$ cat src/rtl/serial_adder.sv
// rtl/serial_adder.sv - bit-serial LSB-first adder with registered carry
//
// Optional feature macro: SERIAL_ADDER_SUB_EN (adds 'sub' input for a-b).
//
// Ports:
//   clk       in   rising-edge clock
//   rst       in   synchronous active-high reset
//   start     in   begin an operation; sampled only while ready=1
//   sub       in   (SERIAL_ADDER_SUB_EN only) 1 = compute a-b, sampled with start
//   a, b      in   WIDTH-bit operands, captured on the accepted start
//   ready     out  high in IDLE
//   busy      out  high while bits are being processed
//   done      out  one-cycle pulse when sum/carry_out are fresh
//   sum       out  WIDTH-bit result, held until the next completion
//   carry_out out  final carry (for subtraction: 1 = no borrow)

module serial_adder #(
  parameter int WIDTH = 8
) (
  input  logic             clk,
  input  logic             rst,
  input  logic             start,
`ifdef SERIAL_ADDER_SUB_EN
  input  logic             sub,
`endif
  input  logic [WIDTH-1:0] a,
  input  logic [WIDTH-1:0] b,
  output logic             ready,
  output logic             busy,
  output logic             done,
  output logic [WIDTH-1:0] sum,
  output logic             carry_out
);

  localparam int CW = (WIDTH > 2) ? $clog2(WIDTH) : 1;
  localparam logic [CW-1:0] LAST = CW'(WIDTH - 1);

  typedef enum logic [1:0] {
    S_IDLE  = 2'd0,
    S_SHIFT = 2'd1,
    S_DONE  = 2'd2
  } state_t;

  state_t           state, state_nxt;
  logic [WIDTH-1:0] a_sr, b_sr, res_sr;
  logic             carry_reg;
  logic [CW-1:0]    count;

  logic             bit_sum, carry_nxt, last_bit, do_sub;
  logic [WIDTH-1:0] res_nxt;

  // Subtraction is a + ~b + 1: invert b on load and seed the carry with 1.
`ifdef SERIAL_ADDER_SUB_EN
  assign do_sub = sub;
`else
  assign do_sub = 1'b0;
`endif

  // One full-adder bit cell reused over WIDTH cycles.
  assign bit_sum   = a_sr[0] ^ b_sr[0] ^ carry_reg;
  assign carry_nxt = (a_sr[0] & b_sr[0]) | (carry_reg & (a_sr[0] ^ b_sr[0]));
  assign res_nxt   = {bit_sum, res_sr[WIDTH-1:1]};
  assign last_bit  = (count == LAST);

  always_ff @(posedge clk) begin
    if (rst) begin
      state <= S_IDLE;
    end else begin
      state <= state_nxt;
    end
  end

  always_comb begin
    state_nxt = state;
    ready     = 1'b0;
    busy      = 1'b0;
    done      = 1'b0;
    case (state)
      S_IDLE: begin
        ready = 1'b1;
        if (start) state_nxt = S_SHIFT;
      end
      S_SHIFT: begin
        busy = 1'b1;
        if (last_bit) state_nxt = S_DONE;
      end
      S_DONE: begin
        done      = 1'b1;
        state_nxt = S_IDLE;
      end
      default: state_nxt = S_IDLE;
    endcase
  end

  always_ff @(posedge clk) begin
    if (rst) begin
      a_sr      <= '0;
      b_sr      <= '0;
      res_sr    <= '0;
      carry_reg <= 1'b0;
      count     <= '0;
      sum       <= '0;
      carry_out <= 1'b0;
    end else begin
      case (state)
        S_IDLE: begin
          if (start) begin
            a_sr      <= a;
            b_sr      <= do_sub ? ~b : b;
            carry_reg <= do_sub;
            count     <= '0;
          end
        end
        S_SHIFT: begin
          a_sr      <= {1'b0, a_sr[WIDTH-1:1]};
          b_sr      <= {1'b0, b_sr[WIDTH-1:1]};
          res_sr    <= res_nxt;
          carry_reg <= carry_nxt;
          count     <= count + 1'b1;
          // Outputs are published only as the final bit lands, so they stay
          // stable through DONE and IDLE until the next completion.
          if (last_bit) begin
            sum       <= res_nxt;
            carry_out <= carry_nxt;
          end
        end
        default: ;
      endcase
    end
  end

endmodule

$ cat config.mk
export PLATFORM = asap7
export DESIGN_NAME = serial_adder
export DESIGN_NICKNAME = d
export VERILOG_FILES = /design/src/rtl/serial_adder.sv
export SDC_FILE = /design/constraint.sdc
export NUM_CORES = 1
export LEC_CHECK = 0
export ABC_AREA = 1
export BUFFER_PORTS_ARGS = -buffer_cell BUFx3_ASAP7_75t_R
export CAP_MARGIN = 20
export CORE_AREA = 2 2 10.9 11.1
export CORNER = TC
export CTS_CLUSTER_DIAMETER = 50
export DETAILED_ROUTE_END_ITERATION = 8
export DIE_AREA = 0 0 12.9 13.1
export GPL_ROUTABILITY_DRIVEN = 0
export GPL_TIMING_DRIVEN = 0
export PLACE_DENSITY = 0.64
export SKIP_LAST_GASP = 1
export SLEW_MARGIN = 5
export SYNTH_ARGS = -nofsm -noshare
export SYNTH_HDL_FRONTEND = slang
export SYNTH_SLANG_ARGS = --single-unit
$ cat constraint.sdc
# times in ps, capacitances in fF
create_clock -name clk -period 290 [get_ports clk]
set_input_delay 29 -clock clk [delete_from_list [all_inputs] [get_ports clk]]
set_output_delay 29 -clock clk [all_outputs]
set_load 10 [all_outputs]
==> summary.txt, run 1 <==
Placed design
  • Port bufs: 29
  • Placed insts: 335
  • Final HPWL DP: 382.2 µm

Drt
  • Drt initial violations: 24
  • DRT Pass-1 Iters: 2
  • Mean routed wirelength per cell: 1.407 µm
  • DR vias: 1,873
  • Antenna-violating nets left: 0
  • Vias per cell: 5.291
  • DRC Markers: 0
  • Routed wire length: 498 µm

GRT
  • Vias in the first global route: 1,796
  • Pin count of the biggest net entering global routing: 11
  • First-pass GRT wire length: 813 µm
  • Global route total overflow: 0
  • GRT Overall Usage: 3.781%

Worst setup path
  • Req. time, crit path: 261 ps
  • Setup CP Type: reg2out
  • Arrival @ worst endpoint: 236 ps
  • Startpoint Class: register
  • Worst-path maximum fanout: 10
  • Setup crit end kind: output port
  • Worst reg2reg path depth: 6
  • Worst Setup SP: state[1]
  • Reg-to-reg startpoint: state[1]

Timing
  • Max Clock Freq: 3768 MHz
  • Final setup fails: 0
  • Max transition margin: 77.09%
  • Fin Setup TNS: 0 ps
  • Max Clock Skew: 3.884 ps
  • Worst Tran Pin Value: 73.31 ps
  • Tcrit/Tclk final: 91.51%
  • Hold slack: 5.952 ps
  • Final Slew Violations: 0
  • RSZ-0062 raised after global routing: no
  • Final hold violation count: 0
  • Period minus WS final: 265.4 ps

Clock tree
  • H-Tree Depth: 2
  • Clock Pin Slew Worst Setup and Hold Paths: 33 ps
  • Clock Tree Buf Depth: 2
  • CTS tree: done
  • Post_cts resized: 0
  • CTS Sinks: 38
  • Worst-skew pair later-pin latency: 52 ps
  • Cts bufs inserted: 5
  • Clk root buf: BUFx2

Yosys
  • YS warnings: 1
  • Syn_nets: 260
  • Mapped cell area: 30.41 µm²
  • Seq cells post-synth: 38
  • Synth cell types: 23
  • Post-Syn Instances: 240
  • Sequential element share of the synthesized area: 36.43%
  • Syn_area_per_cell: 0.1267 µm²

Finish
  • Layout cell share with drive strength beyond 1: 32.99%
  • Finished Layout Cells: 354
  • Final nets: 308
  • Most common cell after layout, fill and taps aside: NAND2x1
  • ANT cells: 0
  • Area growth from synthesis to layout: 19.65%
  • Commonest non-fill, non-tap cells in the layout: NAND2x1 (45), BUFx3 (42), DFFHQNx1 (38)
  • Biggest regs: a_sr: 8 flops, b_sr: 8 flops, sum: 8 flops

Power
  • Final Total Pwr: 0.3289 mW
  • PD cells: 9038 nW/µm²
  • LEAKAGE: 31.28 nW
  • Worst vdd ir: 2.203 mV

Floorplan
  • Core area: 78.43 µm²
  • Cell Rows: 33
  • I/O pin total: 31
  • Die width: 12.90 µm
  • Die area: 169.0 µm²
  • Die Ht: 13.10 µm
  • Initial Util: 38.78%

Flow run
  • Number of max-cap violations: 0

Worst hold path
  • Hold WC Path Type: in2reg
  • HP Start: rst
  • Hold path depth: 3

Status
  • Outcome: completed
-- report_power, final --
group / switching, mW / leakage (nW) / internal (mW)
Clock: 0.0484 / 0.477 / 0.0244
Sequential: 0.00477 / 8.50 / 0.166
Combinational: 0.0479 / 22.3 / 0.0375
-- worst max-delay path: stages (launching register included) --
cell and delay (ps):
DFFHQNx1 74, INVx3 19, NOR2x2 24, BUFx12f 31, BUFx3 31
-- cell families after synthesis --
kind of cell | Yosys count | share of synthesized area (%)
compound gates | 53 | 19.99
fa+ha+maj | 1 | 0.6711
buf+inv | 52 | 12.66
flops | 38 | 36.43
simple gates | 96 | 30.25
-- worst paths after layout --
kind / end / slack, ps
worst max-delay path: busy / 25
worst min-delay path: sum[0] / 6
worst max register to register: res_sr[2] / 60
worst min register to register: sum[0] / 63
-- synth_stat cells --
cell	instances	area [µm²]
AND2x2	14	1.225
AND3x1	1	0.08748
AND3x2	6	0.6124
AO21x1	2	0.1750
AOI21x1	24	2.799
BUFx12f	4	1.050
BUFx2	3	0.2187
BUFx3	4	0.3499
BUFx4f	1	0.1166
BUFx6f	3	0.4374
DFFHQNx1	38	11.08
FAx1	1	0.2041
INVx1	34	1.487
INVx2	2	0.1166
INVx3	1	0.07290
NAND2x1	45	3.937
NAND2x2	3	0.4374
NAND3x1	4	0.6415
NOR2x1	19	1.662
NOR2x2	3	0.4374
NOR3x1	1	0.1604
OA21x2	3	0.3062
OAI21x1	24	2.799
-- repair_timing --
action / 4_1_cts / 5_1_grt
hold buffers: 3 / 0
setup buffers: 0 / 9
hold endpoints to repair: 6 / 0
endpoints found under the setup margin: 0 / 1
-- per-layer routing --
| metal | wire length [µm] | GRT usage [%] | share of wire, % |
|---|---|---|---|
| M2 | 210 | 8.279 | 42 |
| M3 | 229 | 7.068 | 46 |
| M4 | 41 | 2.051 | 8.2 |
| M5 | 16 | 1.153 | 3.2 |
| M6 | 0 | 0 | 0 |
| M7 | 0 | 0 | 0 |
-- layout make-up --
cell class | count | area (µm²)
tap | 66 | 1.925
inverter | 37 | 1.677
clock buffer | 7 | 0.5103
buffer | 15 | 2.172
sequential | 38 | 11.08
timing repair buffer | 41 | 3.543
multi-input combinational | 150 | 15.48
fill | 449 | 42.03
-- per-stage QoR --
step	instance area [µm²]	setup WS, ps	utilization [%]
2_1_floorplan	30.41	77.52	-
3_5_place_dp	34.88	66.55	44.47
3_3_place_gp	34.88	65.97	44.47
5_1_grt	36.39	12.44	46.40
6_report	36.39	24.63	46.40
4_1_cts	35.60	4.226	45.40
(Power assumes the default switching activity.)
==> run 2, diff against run 1 <==
==> config.mk (replaced) <==
export PLATFORM = asap7
export DESIGN_NAME = serial_adder
export DESIGN_NICKNAME = d
export VERILOG_FILES = /design/src/rtl/serial_adder.sv
export SDC_FILE = /design/constraint.sdc
export NUM_CORES = 1
export LEC_CHECK = 0
export BUFFER_PORTS_ARGS = -buffer_cell BUFx2_ASAP7_75t_R
export CAP_MARGIN = 20
export CORE_AREA = 2 2 10 10.2
export CORNER = TC
export CTS_CLUSTER_DIAMETER = 50
export DETAILED_ROUTE_END_ITERATION = 8
export DIE_AREA = 0 0 12 12.2
export GPL_ROUTABILITY_DRIVEN = 0
export GPL_TIMING_DRIVEN = 0
export PLACE_DENSITY = 0.65
export SKIP_LAST_GASP = 1
export SLEW_MARGIN = 5
export SYNTH_ARGS = -nofsm -noshare
export SYNTH_HDL_FRONTEND = slang
export SYNTH_SLANG_ARGS = --single-unit
==> run 2 against run 1 <==
Against the previous run: critical path depth unchanged; cell count decreased by 19%; hold slack better by 2.4 ps; synthesized cell count is 27% lower; largest cell class unchanged.
==> summary.txt, run 2 <==
GRT
  • Busiest metal layer after global routing: M2 (unchanged)
  • M2 Resource Use GR: 8.590% (was 8.279%)
  • GRT Overall Usage: 3.869% (was 3.781%)
  • Global route total overflow: 0 (unchanged)
  • First-pass GRT wire length: 755 µm (was 813 µm)
  • Vias in the first global route: 1,588 (was 1,796)
  • Global Route M4 Usage: 2.045% (was 2.051%)
  • M3 Usage GRT: 6.991% (was 7.068%)
  • Pin count of the biggest net entering global routing: 13 (was 11)

Floorplan
  • Initial Util: 39.95% (was 38.78%)
  • Die width: 12 µm (was 12.90 µm)
  • Die area: 146.4 µm² (was 169.0 µm²)
  • Cell Rows: 29 (was 33)
  • Die Ht: 12.20 µm (was 13.10 µm)
  • Core area: 62.15 µm² (was 78.43 µm²)
  • I/O pin total: 31 (unchanged)

Power
  • Seq pwr share: 52.9% (was 51.9%)
  • Worst vdd ir: 2.787 mV (was 2.203 mV)
  • Final Total Pwr: 0.3212 mW (was 0.3289 mW)
  • P_sw: 0.08591 mW (was 0.1011 mW)
  • Sw Ratio: 26.75% (was 30.74%)
  • Part of the power in combinational logic: 15.6% (was 26.0%)
  • PD cells: 10,500 nW/µm² (was 9038 nW/µm²)
  • LEAKAGE: 24.94 nW (was 31.28 nW)
  • Clk pwr share: 31.5% (was 22.1%)
  • P_int: 0.2352 mW (was 0.2278 mW)

Timing
  • RSZ-0062 raised after global routing: no (unchanged)
  • Worst Tran Pin Value: 63.54 ps (was 73.31 ps)
  • Max Clock Freq: 3615 MHz (was 3768 MHz)
  • Final Slew Violations: 0 (unchanged)
  • Fin Setup TNS: 0 ps (unchanged)
  • Tcrit/Tclk final: 95.38% (was 91.51%)
  • Max transition margin: 80.15% (was 77.09%)
  • Final hold violation count: 0 (unchanged)
  • Period minus WS final: 276.6 ps (was 265.4 ps)
  • Final setup fails: 0 (unchanged)
  • Max Clock Skew: 5.423 ps (was 3.884 ps)

Finish
  • Biggest regs: a_sr: 8 flops, b_sr: 8 flops, sum: 8 flops (unchanged)
  • ANT cells: 0 (unchanged)
  • Area growth from synthesis to layout: 23.19% (was 19.65%)
  • Fill cells: 344 (was 449)
  • Most common cell after layout, fill and taps aside: BUFx2 (was NAND2x1)
  • Commonest non-fill, non-tap cells in the layout: BUFx2 (58), DFFHQNx1 (38), NAND2x1 (28) (was NAND2x1 (45), BUFx3 (42), DFFHQNx1 (38))
  • Layout cell share with drive strength beyond 1: 46.05% (was 32.99%)
  • Final nets: 247 (was 308)

Yosys
  • Area leader, netlist: DFFHQNx1 (unchanged)
  • YS warnings: 1 (unchanged)
  • Post-synth top flop: DFFHQNx1 (unchanged)
  • Seq cells post-synth: 38 (unchanged)
  • Syn_area_per_cell: 0.1411 µm² (was 0.1267 µm²)
  • Synth top area cells: DFFHQNx1 (45%), AOI221x1 (12%), NAND2x1 (9.9%) (was DFFHQNx1 (36%), NAND2x1 (13%), AOI21x1 (9.2%))
  • Mapped cell area: 24.83 µm² (was 30.41 µm²)
  • Synth cell types: 24 (was 23)
  • Async SR Flop Fraction: 0% (unchanged)
  • Synth top cells by count: DFFHQNx1 (38), NAND2x1 (28), INVx1 (23), OA21x2 (17), OA211x2 (16) (was NAND2x1 (45), DFFHQNx1 (38), INVx1 (34), AOI21x1 (24), OAI21x1 (24))
  • Syn_nets: 196 (was 260)
  • Sequential element share of the synthesized area: 44.63% (was 36.43%)
  • Area share of the largest cell type after synthesis: 44.63% (was 36.43%)
  • Most frequent cell after synthesis: DFFHQNx1 (was NAND2x1)
  • Post-Syn Instances: 176 (was 240)

Placed design
  • Final HPWL DP: 340.1 µm (was 382.2 µm)
  • Port bufs: 29 (unchanged)

Clock tree
  • Setup Buffers After CTS: 0 (unchanged)
  • CTS tree: done (unchanged)
  • Clock Pin Slew Worst Setup and Hold Paths: 35 ps (was 33 ps)
  • Clock Tree Buf Depth: 2 (unchanged)
  • H-Tree Depth: 2 (unchanged)
  • Clk root buf: BUFx2 (unchanged)
  • Cts bufs inserted: 5 (unchanged)
  • Worst-skew pair later-pin latency: 55 ps (was 52 ps)
  • CTS Sinks: 38 (unchanged)

Drt
  • Drt initial violations: 34 (was 24)
  • Antenna-violating nets left: 0 (unchanged)
  • Mean routed wirelength per cell: 1.563 µm (was 1.407 µm)
  • DRC Markers: 0 (unchanged)
  • Vias per cell: 5.741 (was 5.291)
  • DR vias: 1,642 (was 1,873)
  • DRT Pass-1 Iters: 2 (unchanged)
  • Routed wire length: 447 µm (was 498 µm)

Worst setup path
  • Arrival @ worst endpoint: 248 ps (was 236 ps)
  • CP max stage cell: DFFHQNx1 (unchanged)
  • Setup CP Type: reg2out (unchanged)
  • Worst Setup SP: state[0] (was state[1])
  • Reg2reg setup slack: 44 ps (was 60 ps)
  • Critical path endpoint: busy (unchanged)
  • Crit path cell chain: INVx1, NAND2x1, INVx2, BUFx3 (was INVx3, NOR2x2, BUFx12f, BUFx3)
  • Worst-path maximum fanout: 7 (was 10)
  • Critical path depth: 4 (unchanged)
  • Reg-to-reg startpoint: state[0] (was state[1])
  • FF-to-FF End: carry_reg (was res_sr[2])
  • Worst path max stage delay: 71 ps (was 74 ps)
  • Worst reg2reg path depth: 6 (unchanged)
  • Setup crit end kind: output port (unchanged)
  • CP top delay family: buffers and inverters (unchanged)
  • Req. time, crit path: 261 ps (about the same)
  • Startpoint Class: register (unchanged)
  • CP bufs+invs: 3 (unchanged)

Worst hold path
  • Hold WC Path Type: in2reg (unchanged)

Status
  • Outcome: completed (unchanged)

Flow run
  • Number of max-cap violations: 0 (unchanged)
[run 2: changes by cell type in the layout (fill, tap and decap cells not counted), moves of 14 or more]
cell | before | now
NOR2x1 | 19 | 3
AOI221x1 | 0 | 14
OA211x2 | 0 | 16
AOI21x1 | 24 | 1
OA21x2 | 3 | 17
OAI21x1 | 24 | 2
NAND2x1 | 45 | 28
BUFx3 | 42 | 3
BUFx2 | 13 | 58
[run 2: cells by family (layout without fill, tap and decap cells)]
group                    count (synthesis)  after routing  share of synthesized area, %
AO/OA/AOI/OAI                           54             54                         29.30
AND/OR/NAND/NOR                         46             46                         16.74
adder cells (fa/ha/maj)                  1              1                        0.8221
flip-flops                              38             38                         44.63
buffers and inverters                   37             89                         8.514
[run 2: routing by layer]
layer  wire length, µm  vias to the layer above
M1                   -                      707
M2                 193                      849
M3                 200                       60
M4                  35                       26
M5                  17                        0
M6                   0                        0
M7                   0                        -
[run 2: cell type report]
| type | instances | area (µm²) | area share (%) |
|---|---|---|---|
| Multi-Input combinational cell | 101 | 11.63 | 38.04 |
| Clock inverter | 1 | 0.07290 | 0.2383 |
| Sequential cell | 38 | 11.08 | 36.23 |
| Buffer | 13 | 1.050 | 3.432 |
| Tap cell | 58 | 1.691 | 5.529 |
| Timing Repair Buffer | 44 | 3.222 | 10.53 |
| Clock buffer | 7 | 0.7727 | 2.526 |
| Inverter | 24 | 1.064 | 3.480 |
[run 2: through the flow]
step	area (µm²)	util, %	cells	worst slack [ps]	hold WS [ps]
after floorplan	24.83	-	176	67.48	43.10
after global placement	28.64	46.07	263	48.99	59.26
after detailed placement	28.64	46.07	263	48.75	59.65
after CTS	30.43	48.96	284	7.428	0.06860
after global routing	30.59	49.21	286	1.553	6.076
final	30.59	49.21	286	13.41	8.389
[run 2: worst min-delay path: stages]
cell    delay, ps
BUFx2          15
AND3x1         15
OA21x2         23
[run 2: power groups by stage]
stage / Combinational [mW] / Clock, mW / Sequential, mW
6_report: 0.0501 / 0.101 / 0.170
5_1_grt: 0.0533 / 0.107 / 0.170
4_1_cts: 0.0500 / 0.102 / 0.170
3_5_place_dp: 0.0468 / 0 / 0.177
3_3_place_gp: 0.0467 / 0 / 0.177
2_1_floorplan: 0.0378 / 0 / 0.176
[run 2: worst min path at each step]
| stage | start | end | cells after the start |
|---|---|---|---|
| after global placement | rst | b_sr[1] | 2 |
| after floorplan | b[0] | b_sr[0] | 2 |
| after detailed placement | rst | b_sr[2] | 2 |
| after global routing | a[7] | a_sr[7] | 3 |
| after CTS | b[2] | b_sr[2] | 3 |
| final | a[7] | a_sr[7] | 3 |
[run 2: what timing repair did]
item / CTS / global route
hold endpoints to repair: 13 / 2
hold buffers: 13 / 2
resized for setup: 0 / 1
endpoints found under the setup margin: 0 / 1
==> run 3, diff against run 2 <==
--- a/config.mk
+++ b/config.mk
@@ -5,7 +5,8 @@
 export SDC_FILE = /design/constraint.sdc
 export NUM_CORES = 1
 export LEC_CHECK = 0
-export BUFFER_PORTS_ARGS = -buffer_cell BUFx2_ASAP7_75t_R
+export ABC_CLOCK_PERIOD_IN_PS = 290
+export BUFFER_PORTS_ARGS = -buffer_cell BUFx4_ASAP7_75t_R
 export CAP_MARGIN = 20
 export CORE_AREA = 2 2 10 10.2
 export CORNER = TC
==> run 3 against run 2 <==
Against the previous run: wire length shrank 2.9%; non-clock buffer count fell by 14; global-route usage shrank 0.15 points; cell count shrank 5.2%; die area stayed put; count of clock-buffer cells in the layout is 1 lower; power down 7.9%; largest power group unchanged; clock skew shrank 0.060 ps; critical path type unchanged.
==> summary.txt, run 3 (synthesis results as in run 2) <==
Clock tree
  • Setup Buffers After CTS: 0 (unchanged)
  • Clk root buf: BUFx2 (unchanged)
  • H-Tree Depth: 2 (unchanged)
  • Cts bufs inserted: 5 (unchanged)
  • CTS Sinks: 38 (unchanged)
  • Clock Tree Buf Depth: 2 (unchanged)
  • CTS tree: done (unchanged)
  • Clock Pin Slew Worst Setup and Hold Paths: 35 ps (about the same)
  • Worst-skew pair later-pin latency: 53 ps (was 55 ps)

Drt
  • DR vias: 1,605 (was 1,642)
  • DRT M2 WL: 187 µm (was 193 µm)
  • Drt initial violations: 31 (was 34)
  • Vias per cell: 5.923 (was 5.741)
  • DRC Markers: 0 (unchanged)
  • Highest routed metal layer: M5 (unchanged)
  • M4 wire len: 36 µm (was 35 µm)
  • DRT Pass-1 Iters: 5 (was 2)
  • Antenna-violating nets left: 0 (unchanged)
  • Routed wire length: 434 µm (was 447 µm)
  • M3 wire length: 195 µm (was 200 µm)
  • Mean routed wirelength per cell: 1.601 µm (was 1.563 µm)

Worst hold path
  • Hold path depth: 3 (unchanged)
  • Hold WC Path Type: in2reg (unchanged)

Placed design
  • DP Worst Slack: 50.68 ps (was 48.75 ps)
  • Placed insts: 263 (unchanged)
  • Dpl cell area: 29.48 µm² (was 28.64 µm²)
  • Final HPWL DP: 330.4 µm (was 340.1 µm)
  • Port bufs: 29 (unchanged)

Power
  • Clk pwr share: 25.7% (was 31.5%)
  • LEAKAGE: 25.44 nW (was 24.94 nW)
  • P_sw: 0.08269 mW (was 0.08591 mW)
  • PD cells: 9814 nW/µm² (was 10,500 nW/µm²)
  • Sw Ratio: 27.97% (was 26.75%)
  • Final Total Pwr: 0.2956 mW (was 0.3212 mW)
  • Part of the power in combinational logic: 16.7% (was 15.6%)
  • P_int: 0.2129 mW (was 0.2352 mW)
  • Seq pwr share: 57.6% (was 52.9%)
  • Worst vdd ir: 2.090 mV (was 2.787 mV)

Timing
  • Fin Setup TNS: 0 ps (unchanged)
  • Hold slack: 7.107 ps (was 8.389 ps)
  • RSZ-0062 raised after global routing: no (unchanged)
  • Max transition margin: 79.82% (was 80.15%)
  • Max Clock Freq: 3718 MHz (was 3615 MHz)
  • Period minus WS final: 269.0 ps (was 276.6 ps)
  • Final worst slack: 21.00 ps (was 13.41 ps)
  • Tcrit/Tclk final: 92.76% (was 95.38%)
  • Worst Tran Pin Value: 64.58 ps (was 63.54 ps)
  • Final setup fails: 0 (unchanged)
  • Max Clock Skew: 5.363 ps (was 5.423 ps)
  • Final hold violation count: 0 (unchanged)
  • Final Slew Violations: 0 (unchanged)

Worst setup path
  • CP max stage cell: DFFHQNx1 (unchanged)
  • Arrival @ worst endpoint: 240 ps (was 248 ps)
  • CP most frequent cell: INVx2
  • Worst Setup SP: state[0] (unchanged)
  • Critical path endpoint: busy (unchanged)
  • Crit path cell chain: INVx2, NAND2x1, INVx2, BUFx4 (was INVx1, NAND2x1, INVx2, BUFx3)
  • Worst reg2reg path depth: 6 (unchanged)
  • Setup crit end kind: output port (unchanged)
  • Worst-path maximum fanout: 7 (unchanged)
  • Setup CP Type: reg2out (unchanged)
  • Reg2reg setup slack: 57 ps (was 44 ps)
  • Worst path max stage delay: 73 ps (was 71 ps)
  • Req. time, crit path: 261 ps (about the same)
  • Startpoint Class: register (unchanged)
  • Reg-to-reg startpoint: state[0] (unchanged)
  • FF-to-FF End: a_sr[4] (was carry_reg)

Floorplan
  • Die Ht: 12.20 µm (unchanged)
  • Initial Util: 39.95% (unchanged)
  • Die width: 12 µm (unchanged)
  • Core area: 62.15 µm² (unchanged)
  • Cell Rows: 29 (unchanged)
  • I/O pin total: 31 (unchanged)
  • Die area: 146.4 µm² (unchanged)

GRT
  • First-pass GRT wire length: 721 µm (was 755 µm)
  • GRT Overall Usage: 3.720% (was 3.869%)
  • Pin count of the biggest net entering global routing: 12 (was 13)
  • Vias in the first global route: 1,572 (was 1,588)
  • Global route total overflow: 0 (unchanged)

Finish
  • Commonest non-fill, non-tap cells in the layout: DFFHQNx1 (38), BUFx4 (29), NAND2x1 (28) (was BUFx2 (58), DFFHQNx1 (38), NAND2x1 (28))
  • Final nets: 233 (was 247)
  • Area growth from synthesis to layout: 21.31% (was 23.19%)
  • Biggest regs: a_sr: 8 flops, b_sr: 8 flops, sum: 8 flops (unchanged)
  • Fill cells: 326 (was 344)
  • ANT cells: 0 (unchanged)
  • Final Util: 48.46% (was 49.21%)
  • Most common cell after layout, fill and taps aside: DFFHQNx1 (was BUFx2)
  • Finished Layout Cells: 271 (was 286)
  • Post-route cell area: 30.12 µm² (was 30.59 µm²)
  • Layout cell share with drive strength beyond 1: 42.72% (was 46.05%)

Status
  • Outcome: completed (unchanged)

Flow run
  • Number of max-cap violations: 0 (unchanged)
[run 3: cell types whose count changed in the layout (fill, tap and decap cells not counted), sizes merged]
cell / previous run / this run
BUF: 64 / 49
[run 3: power groups by stage]
stage	combinational, mW	sequential, mW	clock (mW)
after floorplan	0.0378	0.176	0
after global placement	0.0493	0.177	0
after detailed placement	0.0494	0.177	0
after CTS	0.0497	0.170	0.0769
after global routing	0.0522	0.171	0.0815
final	0.0494	0.170	0.0761
[run 3: worst min-delay path by stage]
stage               from  endpoint  slack [ps]
global route        a[5]   a_sr[5]           4
CTS                 a[2]   a_sr[2]           6
global placement     rst   b_sr[1]          60
detailed placement   rst   b_sr[4]          59
finish              b[3]   b_sr[3]           7
floorplan           b[0]   b_sr[0]          43
[run 3: what timing repair did]
action	CTS	global route
hold endpoints to repair	6	0
endpoints found under the setup margin	0	1
resized for setup	0	1
hold buffers	1	0
[run 3: metal layers]
metal  vias up  global-route usage (%)
M1         678                       -
M2         844                   7.929
M3          64                   6.847
M4          19                   2.177
M5           0                   1.275
M6           0                       0
M7           -                       0
[run 3: area by class of cell]
class	count	area (µm²)	share of cell area, %
multi-input cells	101	11.63	38.63
flip-flops and latches	38	11.08	36.79
repair buffers	30	3.033	10.07
well taps	58	1.691	5.615
inverters	24	1.079	3.582
plain buffers	13	1.050	3.485
clock buffers	6	0.4811	1.597
clock inverters	1	0.07290	0.2420
[run 3: worst max-delay path, delay by kind of cell, from the launching register on]
family                 cells  cell delay, ps
buffers and inverters      3              86
and+or+nand+nor            1              26
DFF                        1              73
